--- src/rtl/dataslot_cmd_sequencer.sv ---
// ============================================================================
// Module   : dataslot_cmd_sequencer
// Purpose  : Round-robin sharing of the single target-dataslot command port
//            among NUM_REQ core-side requesters. Optional ack/done timeout is
//            built when DATASLOT_SEQ_TIMEOUT_EN is defined.
// Revision : 1.0 - initial release
// ============================================================================
`default_nettype none

module dataslot_cmd_sequencer #(
    parameter int NUM_REQ     = 2,
    parameter int ACK_TIMEOUT = 1048576
) (
    input  logic                  clk,
    input  logic                  reset,
    input  logic [NUM_REQ-1:0]    req_valid,
    input  logic [NUM_REQ-1:0]    req_write,
    input  logic [NUM_REQ*16-1:0] req_id,
    input  logic [NUM_REQ*32-1:0] req_slotoffset,
    input  logic [NUM_REQ*32-1:0] req_bridgeaddr,
    input  logic [NUM_REQ*32-1:0] req_length,
    output logic [NUM_REQ-1:0]    req_ready,
    output logic [NUM_REQ-1:0]    resp_done,
    output logic [2:0]            resp_err,
    output logic                  busy,
    output logic                  target_dataslot_read,
    output logic                  target_dataslot_write,
    output logic [15:0]           target_dataslot_id,
    output logic [31:0]           target_dataslot_slotoffset,
    output logic [31:0]           target_dataslot_bridgeaddr,
    output logic [31:0]           target_dataslot_length,
    input  logic                  target_dataslot_ack,
    input  logic                  target_dataslot_done,
    input  logic [2:0]            target_dataslot_err
);

    localparam int PW = (NUM_REQ > 1) ? $clog2(NUM_REQ) : 1;

    typedef enum logic [2:0] {
        S_IDLE      = 3'd0,
        S_ISSUE     = 3'd1,
        S_WAIT_DONE = 3'd2,
        S_RESP      = 3'd3,
        S_GAP       = 3'd4
    } state_t;

    state_t        r_state;
    state_t        w_state_next;
    logic          w_accept;

    logic [PW-1:0] r_rr;
    logic [PW-1:0] r_gnt;
    logic [PW-1:0] w_gnt_idx;
    logic          w_gnt_found;
    int            w_scan;

    logic          w_sel_write;
    logic [15:0]   w_sel_id;
    logic [31:0]   w_sel_off;
    logic [31:0]   w_sel_addr;
    logic [31:0]   w_sel_len;

    logic          r_write;
    logic [15:0]   r_id;
    logic [31:0]   r_off;
    logic [31:0]   r_addr;
    logic [31:0]   r_len;
    logic [2:0]    r_err;

    logic          w_timeout;

    // Round-robin pick: first valid lane at or after the pointer, wrapping.
    always_comb begin
        w_gnt_found = 1'b0;
        w_gnt_idx   = '0;
        w_scan      = 0;
        for (int k = 0; k < NUM_REQ; k++) begin
            w_scan = int'(r_rr) + k;
            if (w_scan >= NUM_REQ) begin
                w_scan = w_scan - NUM_REQ;
            end
            for (int i = 0; i < NUM_REQ; i++) begin
                if (!w_gnt_found && (i == w_scan) && req_valid[i]) begin
                    w_gnt_found = 1'b1;
                    w_gnt_idx   = PW'(i);
                end
            end
        end
    end

    always_comb begin
        w_sel_write = 1'b0;
        w_sel_id    = '0;
        w_sel_off   = '0;
        w_sel_addr  = '0;
        w_sel_len   = '0;
        for (int i = 0; i < NUM_REQ; i++) begin
            if (w_gnt_idx == PW'(i)) begin
                w_sel_write = req_write[i];
                w_sel_id    = req_id[16*i +: 16];
                w_sel_off   = req_slotoffset[32*i +: 32];
                w_sel_addr  = req_bridgeaddr[32*i +: 32];
                w_sel_len   = req_length[32*i +: 32];
            end
        end
    end

    always_ff @(posedge clk) begin
        if (reset) begin
            r_state <= S_IDLE;
            r_rr    <= '0;
            r_gnt   <= '0;
            r_write <= 1'b0;
            r_id    <= '0;
            r_off   <= '0;
            r_addr  <= '0;
            r_len   <= '0;
            r_err   <= '0;
        end else begin
            r_state <= w_state_next;
            if (w_accept) begin
                r_gnt   <= w_gnt_idx;
                r_write <= w_sel_write;
                r_id    <= w_sel_id;
                r_off   <= w_sel_off;
                r_addr  <= w_sel_addr;
                r_len   <= w_sel_len;
            end
            if (r_state == S_WAIT_DONE && target_dataslot_done) begin
                r_err <= target_dataslot_err;
            end else if (w_timeout && w_state_next == S_RESP) begin
                r_err <= 3'h7;
            end
            if (r_state == S_RESP) begin
                r_rr <= (r_gnt == PW'(NUM_REQ - 1)) ? '0 : r_gnt + 1'b1;
            end
        end
    end

    // Done arriving in ISSUE is stale from a previous command and is ignored.
    always_comb begin
        w_state_next          = r_state;
        w_accept              = 1'b0;
        req_ready             = '0;
        resp_done             = '0;
        resp_err              = 3'h0;
        busy                  = 1'b0;
        target_dataslot_read  = 1'b0;
        target_dataslot_write = 1'b0;
        case (r_state)
            S_IDLE: begin
                if (w_gnt_found) begin
                    w_accept     = 1'b1;
                    w_state_next = S_ISSUE;
                end
            end
            S_ISSUE: begin
                busy                  = 1'b1;
                target_dataslot_read  = !r_write;
                target_dataslot_write = r_write;
                if (target_dataslot_ack) begin
                    w_state_next = S_WAIT_DONE;
                end else if (w_timeout) begin
                    w_state_next = S_RESP;
                end
            end
            S_WAIT_DONE: begin
                busy = 1'b1;
                if (target_dataslot_done || w_timeout) begin
                    w_state_next = S_RESP;
                end
            end
            S_RESP: begin
                busy         = 1'b1;
                w_state_next = S_GAP;
            end
            S_GAP: begin
                w_state_next = S_IDLE;
            end
            default: begin
                w_state_next = S_IDLE;
            end
        endcase
        // A reset cycle must never report an accept or a completion.
        for (int i = 0; i < NUM_REQ; i++) begin
            req_ready[i] = w_accept && !reset && (w_gnt_idx == PW'(i));
            resp_done[i] = (r_state == S_RESP) && !reset && (r_gnt == PW'(i));
        end
        if (r_state == S_RESP && !reset) begin
            resp_err = r_err;
        end
    end

`ifdef DATASLOT_SEQ_TIMEOUT_EN
    localparam int CW = $clog2(ACK_TIMEOUT + 1);

    logic [CW-1:0] r_tmo_cnt;

    always_ff @(posedge clk) begin
        if (reset || w_accept) begin
            r_tmo_cnt <= '0;
        end else if ((r_state == S_ISSUE || r_state == S_WAIT_DONE) && !w_timeout) begin
            r_tmo_cnt <= r_tmo_cnt + 1'b1;
        end
    end

    assign w_timeout = (r_state == S_ISSUE || r_state == S_WAIT_DONE) &&
                       (r_tmo_cnt >= CW'(ACK_TIMEOUT - 1));
`else
    // No counter: the comparison is constant false for any legal ACK_TIMEOUT.
    assign w_timeout = (ACK_TIMEOUT < 0);
`endif

    assign target_dataslot_id         = r_id;
    assign target_dataslot_slotoffset = r_off;
    assign target_dataslot_bridgeaddr = r_addr;
    assign target_dataslot_length     = r_len;

endmodule

`default_nettype wire

--- config.mk ---
export PLATFORM = ihp-sg13g2
export DESIGN_NAME = dataslot_cmd_sequencer
export DESIGN_NICKNAME = d
export VERILOG_FILES = /design/src/rtl/dataslot_cmd_sequencer.sv
export SDC_FILE = /design/constraint.sdc
export NUM_CORES = 1
export LEC_CHECK = 0
export BUFFER_PORTS_ARGS = -buffer_cell sg13g2_buf_1
export CAP_MARGIN = 0
export CORE_MARGIN = 24
export CORE_UTILIZATION = 44
export CTS_CLUSTER_SIZE = 7
export DETAILED_ROUTE_END_ITERATION = 7
export PLACE_DENSITY = 0.78
export SETUP_SLACK_MARGIN = 0.1
export SLEW_MARGIN = 25
export SYNTH_ARGS = -nofsm -noshare
export SYNTH_HDL_FRONTEND = slang
export SYNTH_SLANG_ARGS = --single-unit
--- constraint.sdc ---
create_clock -name clk -period 1.1 [get_ports clk]
set_input_delay 0.22 -clock clk [delete_from_list [all_inputs] [get_ports clk]]
set_output_delay 0.22 -clock clk [all_outputs]
set_load 0.01 [all_outputs]
## Word level (Yosys, flattened, before mapping)

Cells that the tools add are included.

- Shift-type cells: 0
- $lt $le $gt $ge: 2
- Divide/modulo/power cells: 0
- Reduce and logical (&&, ||, !) cells: 24
- Eq/ne operators: 8
- Multipliers: 0
- Muxes and demuxes: 26
- Add/sub/neg operators: 4
- Bitwise gates (word level): 2

Operators with widths:

| cell | number |
|---|---|
| 2-to-1 mux 32 bit | 5 |
| equality test 2 x 32 -> 1 bit (first input constant) | 2 |
| zero test 32 bit | 2 |
| 2-to-1 mux 16 bit | 1 |
| 2-to-1 mux 3 bit | 5 |
| logical AND 1 bit | 14 |
| 2-to-1 mux 1 bit | 14 |
| case mux 3 bit (4 select lines) | 1 |
| equality test 3 x 2 -> 1 bit (second input constant) | 2 |
| inequality test 2 bit (second input constant) | 3 |
| zero test 1 bit | 5 |
| equality test 3 x 1 -> 1 bit (second input constant) | 1 |
| zero test 3 bit | 1 |
| AND reduction 3 bit | 1 |
| OR reduction 3 bit | 1 |
| subtractor 1 x 2 -> 3 bit (second input constant) | 1 |
| subtractor 2 x 2 -> 3 bit (second input constant) | 1 |
| adder 1 x 1 -> 2 bit (second input constant) | 1 |
| greater-or-equal comparator 1 x 2 -> 1 bit (second input constant) | 1 |
| greater-or-equal comparator 2 bit (second input constant) | 1 |
| inverter 1 bit | 2 |
| adder 1 bit (second input constant) | 1 |

- ROM bits: 0
- Input port bits: 235
- Memory bits (writable): 0
- Output and inout bits: 122
- Bits in registers: 121
- Memories: 0
- Latch bits: 0
- Word-level logic and storage cells: 75

## Depth between registers and ports, before layout

Gate-level depths: netlist (run 1).

- Depth after elaboration: 21
- Gate-level depth with buffers: 8
- Depth with buffers taken out: 3

## Least setup slack after synthesis (run 1)

No wires, ideal clock.

- Kind: reg-to-output
- Start point: reg r_state[2]
- End point: out req_ready[0]
- Required time: 0.880 ns
- Path buffers: 3
- Data arrival time: 0.879 ns
- Cell stages (with the launch flop): 6
- Setup slack: 0.001 ns
- Cells stage by stage: dfrbpq_1 buf_16 or3_1 buf_8 buf_1 nor4_1

- Longest elaborated chain between the ends: 4

RTL lines:

| item | RTL line | RTL |
|---|---|---|
| start: declaration | 47 | `state_t r_state;` |
| start signal: assignment | 120 | `r_state <= w_state_next;` |
| zero test 3 bit | 150 | `case (r_state)` |
| 2-to-1 mux 1 bit | 150 |  |
| logical AND 1 bit (2 in a row) | 186 | `req_ready[i] = w_accept && !reset && (w_gnt_idx == PW'(i));` |
| end: declaration | 22 | `output logic [NUM_REQ-1:0] req_ready,` |

No other way between the ends.

## Final worst setup path (run 1)

- Start point: reg r_state[1]
- End point: reg r_addr[9] (netlist: target_dataslot_bridgeaddr[9])

- Longest elaborated chain between the ends: 2

RTL lines:

| item | RTL line | RTL |
|---|---|---|
| zero test 3 bit | 150 |  |
| 2-to-1 mux 1 bit | 150 |  |
| end signal: assignment | 126 | `r_addr <= w_sel_addr;` |
| end: declaration | 66 | `logic [31:0] r_addr;` |

No other way between the ends.
A chain may end at the register's enable or synchronous reset.

==> results of run 1 <==
-- state kept, by name, indices dropped and copies added (netlist names) --
register / flops
target_dataslot_slotoffset: 32
r_gnt: 1
target_dataslot_bridgeaddr: 32
r_state: 3
target_dataslot_length: 32
r_rr: 1
r_write: 1
r_err: 3
target_dataslot_id: 16
-- worst paths after layout --
check | endpoint | slack, ns | cells after the start
worst min register to register | r_err[2] | 0.31 | 2
worst max-delay path | target_dataslot_bridgeaddr[9] | -0.26 | 10
worst max register to register | target_dataslot_bridgeaddr[9] | -0.26 | 10
worst min-delay path | target_dataslot_length[31] | 0.03 | 3
-- power by group --
group	internal, W	switching (W)
logic	0.00153	0.00139
clock network	0.00433	0.00175
registers	0.00681	0.000240
total	0.0127	0.00338
-- Yosys cell counts --
| master | n | share of area [%] |
|---|---|---|
| and2_1 | 5 | 0.38 |
| a21oi_1 | 6 | 0.46 |
| nand3_1 | 3 | 0.23 |
| buf_1 | 40 | 2.4 |
| or2_1 | 1 | 0.076 |
| dfrbpq_1 | 121 | 50 |
| nor3_1 | 5 | 0.38 |
| inv_1 | 117 | 5.4 |
| tiehi | 1 | 0.061 |
| nor3_2 | 1 | 0.14 |
| buf_8 | 9 | 1.8 |
| nor2b_1 | 6 | 0.46 |
| nor4_2 | 1 | 0.18 |
| buf_16 | 3 | 1.1 |
| a221oi_1 | 113 | 14 |
| buf_2 | 15 | 1.1 |
| nor2_1 | 3 | 0.18 |
| a22oi_1 | 1 | 0.091 |
| o21ai_1 | 5 | 0.38 |
| nand2b_1 | 116 | 8.8 |
| nand3b_1 | 2 | 0.21 |
| buf_4 | 14 | 1.7 |
| nand2_1 | 2 | 0.12 |
| or3_1 | 2 | 0.21 |
| nor4_1 | 114 | 10 |
-- worst max-delay path: stages, from the launching register on --
cell      delay, ns
dfrbpq_2       0.19
buf_8          0.08
nor4_2         0.16
buf_1          0.10
o21ai_1        0.06
buf_2          0.11
buf_16         0.10
buf_16         0.08
buf_16         0.07
buf_8          0.07
a221oi_1       0.17
-- layout by cell type, fill, tap and decap left out, drive strengths merged --
master	Yosys	layout
a22oi	1	1
nand2	2	2
inv	117	124
nand2b	116	116
or3	2	2
o21ai	5	5
nor4	115	115
dfrbpq	121	121
and2	5	5
nor2	3	3
a221oi	113	113
buf	81	619
nor2b	6	6
a21oi	6	6
or2	1	1
nor3	6	6
nand3b	2	2
nand3	3	3
tiehi	1	121
-- final cells by class --
cell class / count / area, sq um / area share (%)
Timing Repair Buffer: 569 / 6210 / 31.4
Sequential cell: 121 / 5930 / 30.0
Multi-Input combinational cell: 386 / 4570 / 23.1
Clock buffer: 50 / 1510 / 7.64
Tie cell: 121 / 878 / 4.44
Inverter: 117 / 637 / 3.22
Clock inverter: 7 / 38.1 / 0.193
-- metrics by stage --
stage	TNS, ns	power [W]
after detailed placement	-13.19	0.00926
after global routing	-29.82	0.0166
final	-19.19	0.0161
after floorplan	0	0.00817
after CTS	-9.79	0.0158
after global placement	-10.81	0.00919
-- metal layers --
metal	wire, microns	part of all wire (%)	vias to the layer above
Metal1	-	-	3875
Metal2	23300	53	3664
Metal3	17700	40	403
Metal4	3000	6.8	4
Metal5	5	0.011	-
-- cell families after synthesis --
kind of cell	Yosys count	synth area share, %
AO/OA/AOI/OAI	125	14.7
buffers and inverters	198	13.6
other	1	0.0610
AND/OR/NAND/NOR	261	21.8
flip-flops	121	49.8
-- timing repair --
item,in CTS,in global routing
setup buffers,23,20
endpoints found under the setup margin,123,123
pin swaps,25,26
gates resized for setup,121,47
==> out/results.tsv, run 1 <==
stage	metric	value	unit
routing	first-pass detailed-route iteration total	5	
placement	post-DP HPWL	32.8	mm
run_status	status	finished with violations	
layout	filler instances	1066	
clocking	CTS max path bufs	3	
placement	number of I/O port buffers	356	
clocking	Hold-fix buffers, CTS	0	
floorplan	Placeable Area	26100	sq um
power	PD cells	812	nW/um^2
clocking	# H-tree levels	5	
power	Max IR drop VDD	11300	uV
critical_path	CP startpoint kind	flip-flop	
clocking	CTS tree	done	
sta	max-fanout violation count	1	
placement	RePlAce Congestion	0.604	
critical_path	RR Startpoint	r_state[1]	
critical_path	origin of the worst setup path	r_state[1]	
routing	ANT nets after route	0	
layout	ant diodes	0	
run_status	failing checks	fanout limit, setup timing	
clocking	clk sink count	121	
routing	Avg WL per Cell	32.0	microns
floorplan	die area	45100	sq um
floorplan	DIE HEIGHT	212	microns
layout	share of post-route cells with drive strength above 1	16.4	%
yosys	Seq/Total Area, Yosys	49.8	%
routing	drt total wl	43.9	mm
routing	initial DRC count	528	
critical_path	CP endpoint kind	flip-flop	
global_route	largest net degree at the start of global routing	17	
global_route	GRT Total Usage	12.0	%
critical_path	crit-path max FO	6	
global_route	GRT Metal2 Usage	31.6	%
critical_path	Worst EP arrival	1.57	ns
sta	Worst Tran Pin Value	0.267	ns
clocking	Clk Latency, worst-skew pair	0.37	ns
yosys	Synth Area per Inst	16.9	sq um
global_route	first-pass GRT wire length	60.3	mm
placement	placed cell count	1271	
global_route	Metal4 Resource Use GR	0.573	%
global_route	global route overflow	0	
floorplan	initial core utilization	45.7	%
run	max-cap viol count	0	
worst_hold_path	hold crit path type	input port to flip-flop	
worst_hold_path	hold wc startpoint	req_length[63]	
placement	Post-Place Cell Area	16200	sq um
global_route	grt peak-use layer	Metal2	
sta	Worst Setup Slack, final	-0.259	ns
layout	post-route cell area	19800	sq um
yosys	number of synthesis warnings	1	
layout	final non-filler cell total	1371	
sta	unrepaired setup endpoints after global routing	yes	
layout	end-of-flow core utilization	75.9	%
global_route	Metal3 usage	17.4	%
routing	via/cell ratio	5.80	
critical_path	CP required	1.31	ns
placement	pre-CTS setup slack	-0.219	ns
clocking	clk root buf	buf_8	
sta	Setup Viol. Count Final	123	
sta	Max Clk Rate	0.736	GHz
layout	Nets	1600	
layout	Area growth, synth to finish	66.1	%
yosys	Unique masters post-synth	25	
floorplan	Row Count	42	
yosys	Mapped Area	11900	sq um
floorplan	I/O pins	357	
power	Static Leak	576	nW
routing	DRC Markers	0	
yosys	FF+latch count, synth	121	
yosys	Post-Synthesis Cells	706	
floorplan	tap cells	0	
sta	Pins Over Slew Limit	0	
sta	skew final	0.00432	ns
sta	fin crit period	1.36	ns
sta	worst hold slack	0.0288	ns
clocking	cts bufs inserted	49	
critical_path	Crit Path Category	flip-flop to flip-flop	
routing	routed via count	7946	
sta	Hold Vio Cnt, Final	0	
sta	Slew HR	89.4	%
sta	Final Cycle Share	124	%
floorplan	Die X	212	microns
clocking	clock slew at reported path FFs	0.02	ns
global_route	initial antenna violation count	0	
global_route	number of global-route vias before repair	7875	
Note: power is estimated with default switching activity, not from simulation.
==> inputs of run 2 (changes only) <==
--- a/config.mk
+++ b/config.mk
@@ -11,6 +11,7 @@
 export CORE_UTILIZATION = 44
 export CTS_CLUSTER_SIZE = 7
 export DETAILED_ROUTE_END_ITERATION = 7
+export MAX_ROUTING_LAYER = Metal4
 export PLACE_DENSITY = 0.78
 export SETUP_SLACK_MARGIN = 0.1
 export SLEW_MARGIN = 25
==> run 2 against run 1 <==
Effect of this change: the flow still finishes with violations (fanout limit, setup timing); die area is the same; flip-flop and latch count stayed put; combinational power is essentially flat; clock skew is 0.0013 ns higher; count of clock-buffer cells in the layout is the same; utilization about the same; clock power is essentially flat; critical endpoint is now req_ready[0]; hold slack about the same; global-route usage is 4.6 points higher; maximum frequency increased by 1.7%; cell count hardly changed.
==> out/results.tsv, run 2 (synthesis results as in run 1) <==
stage	metric	value	unit
sta	Worst Tran Pin Value	0.265	ns
routing	ANT nets after route	0	
run_status	status	finished with violations	
floorplan	tap cells	0	
sta	max-fanout violation count	1	
critical_path	FF-to-FF End	target_dataslot_bridgeaddr[25]	
critical_path	Worst EP arrival	1.12	ns
clocking	CTS tree	done	
clocking	CTS max path bufs	3	
layout	multi-input logic area	4570	sq um
floorplan	Row Count	42	
sta	Max Clk Rate	0.748	GHz
critical_path	R2R depth	10	
floorplan	DIE HEIGHT	212	microns
worst_hold_path	hold wc startpoint	req_id[21]	
sta	Slew HR	89.4	%
clocking	clock slew at reported path FFs	0.02	ns
power	Net Sw Power	0.00336	W
critical_path	Worst R2R Setup Slack	-0.23	ns
routing	drt total wl	43.7	mm
critical_path	RR Startpoint	r_state[1]	
routing	routed via count	7887	
placement	RePlAce Congestion	0.758	
critical_path	Crit Path Category	flip-flop to output pin	
layout	commonest cells after routing, fill and taps aside	424 x buf_1, 124 x inv_1, 121 x tiehi	
power	Int Power	0.0127	W
critical_path	crit-path max FO	3	
sta	Final Cycle Share	122	%
critical_path	CP startpoint kind	flip-flop	
placement	placed cell count	1271	
global_route	first-pass GRT wire length	60.5	mm
power	Comb pwr share	18.1	%
layout	share of post-route cells with drive strength above 1	16.3	%
floorplan	I/O pins	357	
floorplan	initial core utilization	45.7	%
layout	Area growth, synth to finish	66.1	%
placement	number of I/O port buffers	356	
sta	Pins Over Slew Limit	0	
placement	post-DP HPWL	32.8	mm
power	clock share of power	37.9	%
critical_path	CP endpoint kind	output pin	
layout	ant diodes	0	
critical_path	CP required	0.88	ns
global_route	largest net degree at the start of global routing	17	
layout	Nets	1601	
layout	final non-filler cell total	1372	
routing	initial DRC count	561	
sta	Setup Viol. Count Final	123	
clocking	# H-tree levels	5	
global_route	GRT Total Usage	16.6	%
routing	first-pass detailed-route iteration total	5	
power	Max IR drop VDD	11300	uV
worst_hold_path	Min-Delay Path Depth	3	
power	Flop pwr share	44.0	%
run	max-cap viol count	0	
layout	filler instances	1059	
clocking	clk root buf	buf_8	
worst_hold_path	Hold Path End	target_dataslot_id[5]	
clocking	cts bufs inserted	49	
sta	fin crit period	1.34	ns
global_route	global route overflow	0	
layout	Seq. cell area	5930	sq um
worst_hold_path	hold crit path type	input port to flip-flop	
routing	DRC Markers	0	
floorplan	die area	45100	sq um
global_route	initial antenna violation count	0	
routing	Avg WL per Cell	31.8	microns
layout	leading cell type in the layout, fill and taps excluded	buf_1	
power	Static Leak	578	nW
power	PD cells	811	nW/um^2
sta	skew final	0.00557	ns
sta	unrepaired setup endpoints after global routing	yes	
routing	via/cell ratio	5.75	
sta	Worst Setup Slack, final	-0.237	ns
power	Sw Share	21.0	%
clocking	Clk Latency, worst-skew pair	0.37	ns
sta	setup TNS	-18.85	ns
clocking	clk sink count	121	
run_status	failing checks	fanout limit, setup timing	
floorplan	Placeable Area	26100	sq um
floorplan	Die X	212	microns
sta	Hold Vio Cnt, Final	0	
global_route	number of global-route vias before repair	7901	
==> run 2: cell types whose count changed in the layout (fill, tap and decap cells not counted) <==
cell,before,now
buf_1,423,424
dlygate4sd3_1,0,1
buf_8,76,75
buf_2,45,46
buf_4,31,30
==> run 2: worst max-delay path by stage <==
stage / from / to / slack [ns] / depth (start not counted)
global route: r_state[2] / resp_done[1] / -0.31 / 5
CTS: r_state[2] / req_ready[0] / -0.26 / 5
floorplan: r_state[2] / target_dataslot_bridgeaddr[28] / 0.06 / 8
finish: r_rr / req_ready[0] / -0.24 / 6
global placement: req_valid[0] / target_dataslot_slotoffset[19] / -0.15 / 6
detailed placement: req_valid[0] / target_dataslot_bridgeaddr[10] / -0.22 / 9
==> run 2: final cells by class <==
cell class	count	area share, %
clock buffers	50	7.65
repair buffers	570	31.4
tie cells	121	4.44
clock inverters	7	0.193
inverters	117	3.22
multi-input cells	386	23.1
flip-flops and latches	121	30.0
==> run 2: per-stage QoR <==
stage | total power, W | utilization, % | hold slack, ns | setup slack, ns | instance area, sq um
2_1_floorplan | 0.00817 | - | 0.282 | 0.0572 | 12800
5_1_grt | 0.0166 | 75.8 | 0.00348 | -0.310 | 19800
6_report | 0.0160 | 75.8 | 0.0292 | -0.237 | 19800
3_5_place_dp | 0.00926 | 62.4 | 0.302 | -0.219 | 16200
4_1_cts | 0.0158 | 73.4 | 0.00380 | -0.262 | 19100
3_3_place_gp | 0.00919 | 62.3 | 0.298 | -0.154 | 16200
==> run 2: per-layer routing <==
layer	vias to the layer above	GRT usage [%]	wire (microns)	share of wire, %
Metal5	-	-	0	0
Metal3	385	17.4	17600	40
Metal1	3880	-	-	-
Metal2	3622	31.7	22900	52
Metal4	0	0.573	3170	7.3
==> run 2: what timing repair did <==
item	in CTS	in global routing
hold buffers	0	1
setup buffers	23	20
endpoints found under the setup margin	123	123
hold endpoints to repair	0	1
pin swaps	25	25
gates resized for setup	121	44
gates cloned	0	0
==> run 2: power groups by stage <==
| stage | clock [W] | sequential [W] | combinational, W |
|---|---|---|---|
| final | 0.00607 | 0.00705 | 0.00291 |
| after global routing | 0.00636 | 0.00710 | 0.00311 |
| after CTS | 0.00611 | 0.00704 | 0.00267 |
| after detailed placement | 0 | 0.00708 | 0.00218 |
| after global placement | 0 | 0.00705 | 0.00213 |
| after floorplan | 0 | 0.00716 | 0.00100 |
==> run 2: worst max-delay path: stages (launching register included) <==
cell and delay, ns:
dfrbpq_1 0.18, buf_2 0.08, and2_2 0.09, buf_8 0.08
buf_8 0.07, nor4_2 0.13, buf_2 0.12
==> inputs of run 3 (changes only) <==
==> constraint.sdc (replaced) <==
create_clock -name clk -period 1.1 [get_ports clk]
set_input_delay 0.22 -clock clk [delete_from_list [all_inputs] [get_ports clk]]
set_output_delay 0.22 -clock clk [all_outputs]
set_load 0.02 [all_outputs]
==> run 3 against run 2 <==
Effect of this change: the flow still finishes with violations (fanout limit, setup timing); maximum frequency shrank 8.3%; hold slack gained 0.0038 ns; worst setup slack lost 0.12 ns; non-clock buffer count shrank 17; sequential power is essentially flat; die area is the same; largest power group unchanged.
==> out/results.tsv, run 3 (synthesis results as in run 1) <==
stage	metric	value	unit
sta	Max Clk Rate	0.686	GHz
clocking	clock slew at reported path FFs	0.03	ns
floorplan	tap cells	0	
sta	skew final	0.00522	ns
global_route	GRT Total Usage	15.8	%
sta	Setup Viol. Count Final	124	
floorplan	die area	45100	sq um
critical_path	Worst EP arrival	1.70	ns
routing	WL Metal3	18.3	mm
power	Static Leak	609	nW
placement	placed cell count	1266	
clocking	CTS max path bufs	3	
sta	unrepaired setup endpoints after global routing	yes	
critical_path	crit-path max FO	3	
sta	Hold Vio Cnt, Final	0	
routing	wl on Metal2	20.5	mm
critical_path	slowest stage delay, CP	0.18	ns
clocking	clk root buf	buf_8	
layout	filler instances	1122	
floorplan	Placeable Area	26100	sq um
layout	Nets	1584	
routing	via/cell ratio	5.69	
layout	Area growth, synth to finish	59.6	%
critical_path	FF-to-FF End	r_gnt	
floorplan	DIE HEIGHT	212	microns
run	max-cap viol count	0	
routing	Avg WL per Cell	30.0	microns
routing	initial DRC count	523	
layout	ant diodes	0	
critical_path	most numerous cell on the critical path	buf_1	
layout	commonest cells after routing, fill and taps aside	430 x buf_1, 123 x inv_1, 121 x tiehi	
critical_path	critical path's top delay family	buffers and inverters	
critical_path	critical path's slowest cell	dfrbpq_2	
global_route	number of global-route vias before repair	7920	
clocking	Hold-fix buffers, CTS	0	
critical_path	R2R depth	15	
layout	leading cell type in the layout, fill and taps excluded	buf_1	
layout	final non-filler cell total	1354	
global_route	largest net degree at the start of global routing	17	
power	Max IR drop VDD	11100	uV
floorplan	Die X	212	microns
floorplan	Row Count	42	
sta	Worst Setup Slack, final	-0.359	ns
run_status	failing checks	fanout limit, setup timing	
clocking	CTS tree	done	
clocking	cts bufs inserted	49	
floorplan	I/O pins	357	
layout	post-route cell area	19000	sq um
placement	RePlAce Congestion	0.799	
placement	Post-Place Cell Area	16300	sq um
critical_path	CP required	1.35	ns
clocking	# H-tree levels	5	
global_route	first-pass GRT wire length	58.4	mm
critical_path	Worst R2R Setup Slack	-0.36	ns
sta	Slew HR	90.1	%
sta	Pins Over Slew Limit	0	
layout	share of post-route cells with drive strength above 1	14.1	%
critical_path	worst path bufs/invs	12	
routing	first-pass detailed-route iteration total	5	
clocking	clk sink count	121	
global_route	global route overflow	0	
sta	Final Cycle Share	133	%
sta	max-fanout violation count	1	
critical_path	critical-path cell list	buf_1 > nor4_2 > buf_1 > nand3b_1 > buf_1 > buf_1 > buf_1 > buf_1 > buf_1 > buf_1 > buf_1 > buf_1 > buf_1 > buf_1 > nand2_1	
critical_path	CP endpoint kind	flip-flop	
routing	routed via count	7705	
worst_hold_path	hold crit path type	input port to flip-flop	
sta	Worst Tran Pin Value	0.247	ns
critical_path	RR Startpoint	r_state[1]	
clocking	Clk Latency, worst-skew pair	0.36	ns
placement	pre-CTS setup slack	-0.118	ns
placement	post-DP HPWL	31.9	mm
worst_hold_path	Min-Delay Path Depth	3	
critical_path	Crit Path Category	flip-flop to flip-flop	
routing	drt total wl	40.7	mm
worst_hold_path	hold wc startpoint	req_bridgeaddr[40]	
worst_hold_path	Hold Path End	target_dataslot_bridgeaddr[8]	
placement	number of I/O port buffers	356	
run_status	status	finished with violations	
global_route	initial antenna violation count	0	
routing	ANT nets after route	0	
critical_path	CP startpoint kind	flip-flop	
floorplan	initial core utilization	45.7	%
routing	Metal4 WL post-DR	1.85	mm
power	PD cells	839	nW/um^2
routing	DRC Markers	0	
sta	fin crit period	1.46	ns
## run 3: cell types whose count changed in the layout (fill, tap and decap cells not counted), moves of 6 or more
cell    previous run  this run
buf_16            44        33
nor4_2            18         9
buf_4             30        19
buf_1            424       430
nor4_1            97       106
## run 3: per-layer routing
metal	GRT usage [%]	share of wire, %
Metal3	18.7	45
Metal2	27.7	50
Metal4	0.185	4.5
Metal5	-	0
## run 3: worst max-delay path by stage
stage               start                             end  depth (start not counted)
3_5_place_dp        reset  target_dataslot_bridgeaddr[10]                          7
2_1_floorplan  r_state[2]  target_dataslot_bridgeaddr[28]                          8
3_3_place_gp        reset      target_dataslot_length[24]                          7
4_1_cts        r_state[0]                    req_ready[1]                          6
5_1_grt        r_state[1]                           r_gnt                         15
6_report       r_state[1]                           r_gnt                         15
## run 3: repair_timing
action                     4_1_cts  5_1_grt
resized for setup               57       47
setup endpoints to repair      123      124
pin swaps                       11       18
cloned                           0        0
setup buffers                   24        8
## run 3: power breakdown
group / internal [W] / switching [W]
Sequential: 0.00681 / 0.000237
Combinational: 0.00129 / 0.00155
Clock: 0.00432 / 0.00174
## run 3: worst register-to-register path, delay by kind of cell (launching register included)
family | cells | stage delay (ns)
simple gates | 3 | 0.32
flops | 1 | 0.18
buf+inv | 12 | 0.86
## run 3: final cells by class
type / count / area (sq um) / area share (%)
tie: 121 / 878 / 4.62
sequential: 121 / 5930 / 31.2
clock inverter: 7 / 38.1 / 0.201
clock buffer: 49 / 1500 / 7.92
timing repair buffer: 553 / 5540 / 29.1
inverter: 117 / 639 / 3.36
multi-input combinational: 386 / 4470 / 23.5
## run 3: per-stage QoR
| stage | hold slack [ns] | total power (W) | TNS, ns | util [%] |
|---|---|---|---|---|
| floorplan | 0.283 | 0.00841 | 0 | - |
| CTS | 0.0126 | 0.0157 | -18.85 | 70.4 |
| global placement | 0.298 | 0.00942 | -0.693 | 62.5 |
| finish | 0.0329 | 0.0159 | -33.78 | 72.9 |
| detailed placement | 0.302 | 0.00948 | -4.89 | 62.5 |
| global route | 0.0104 | 0.0165 | -41.24 | 72.9 |
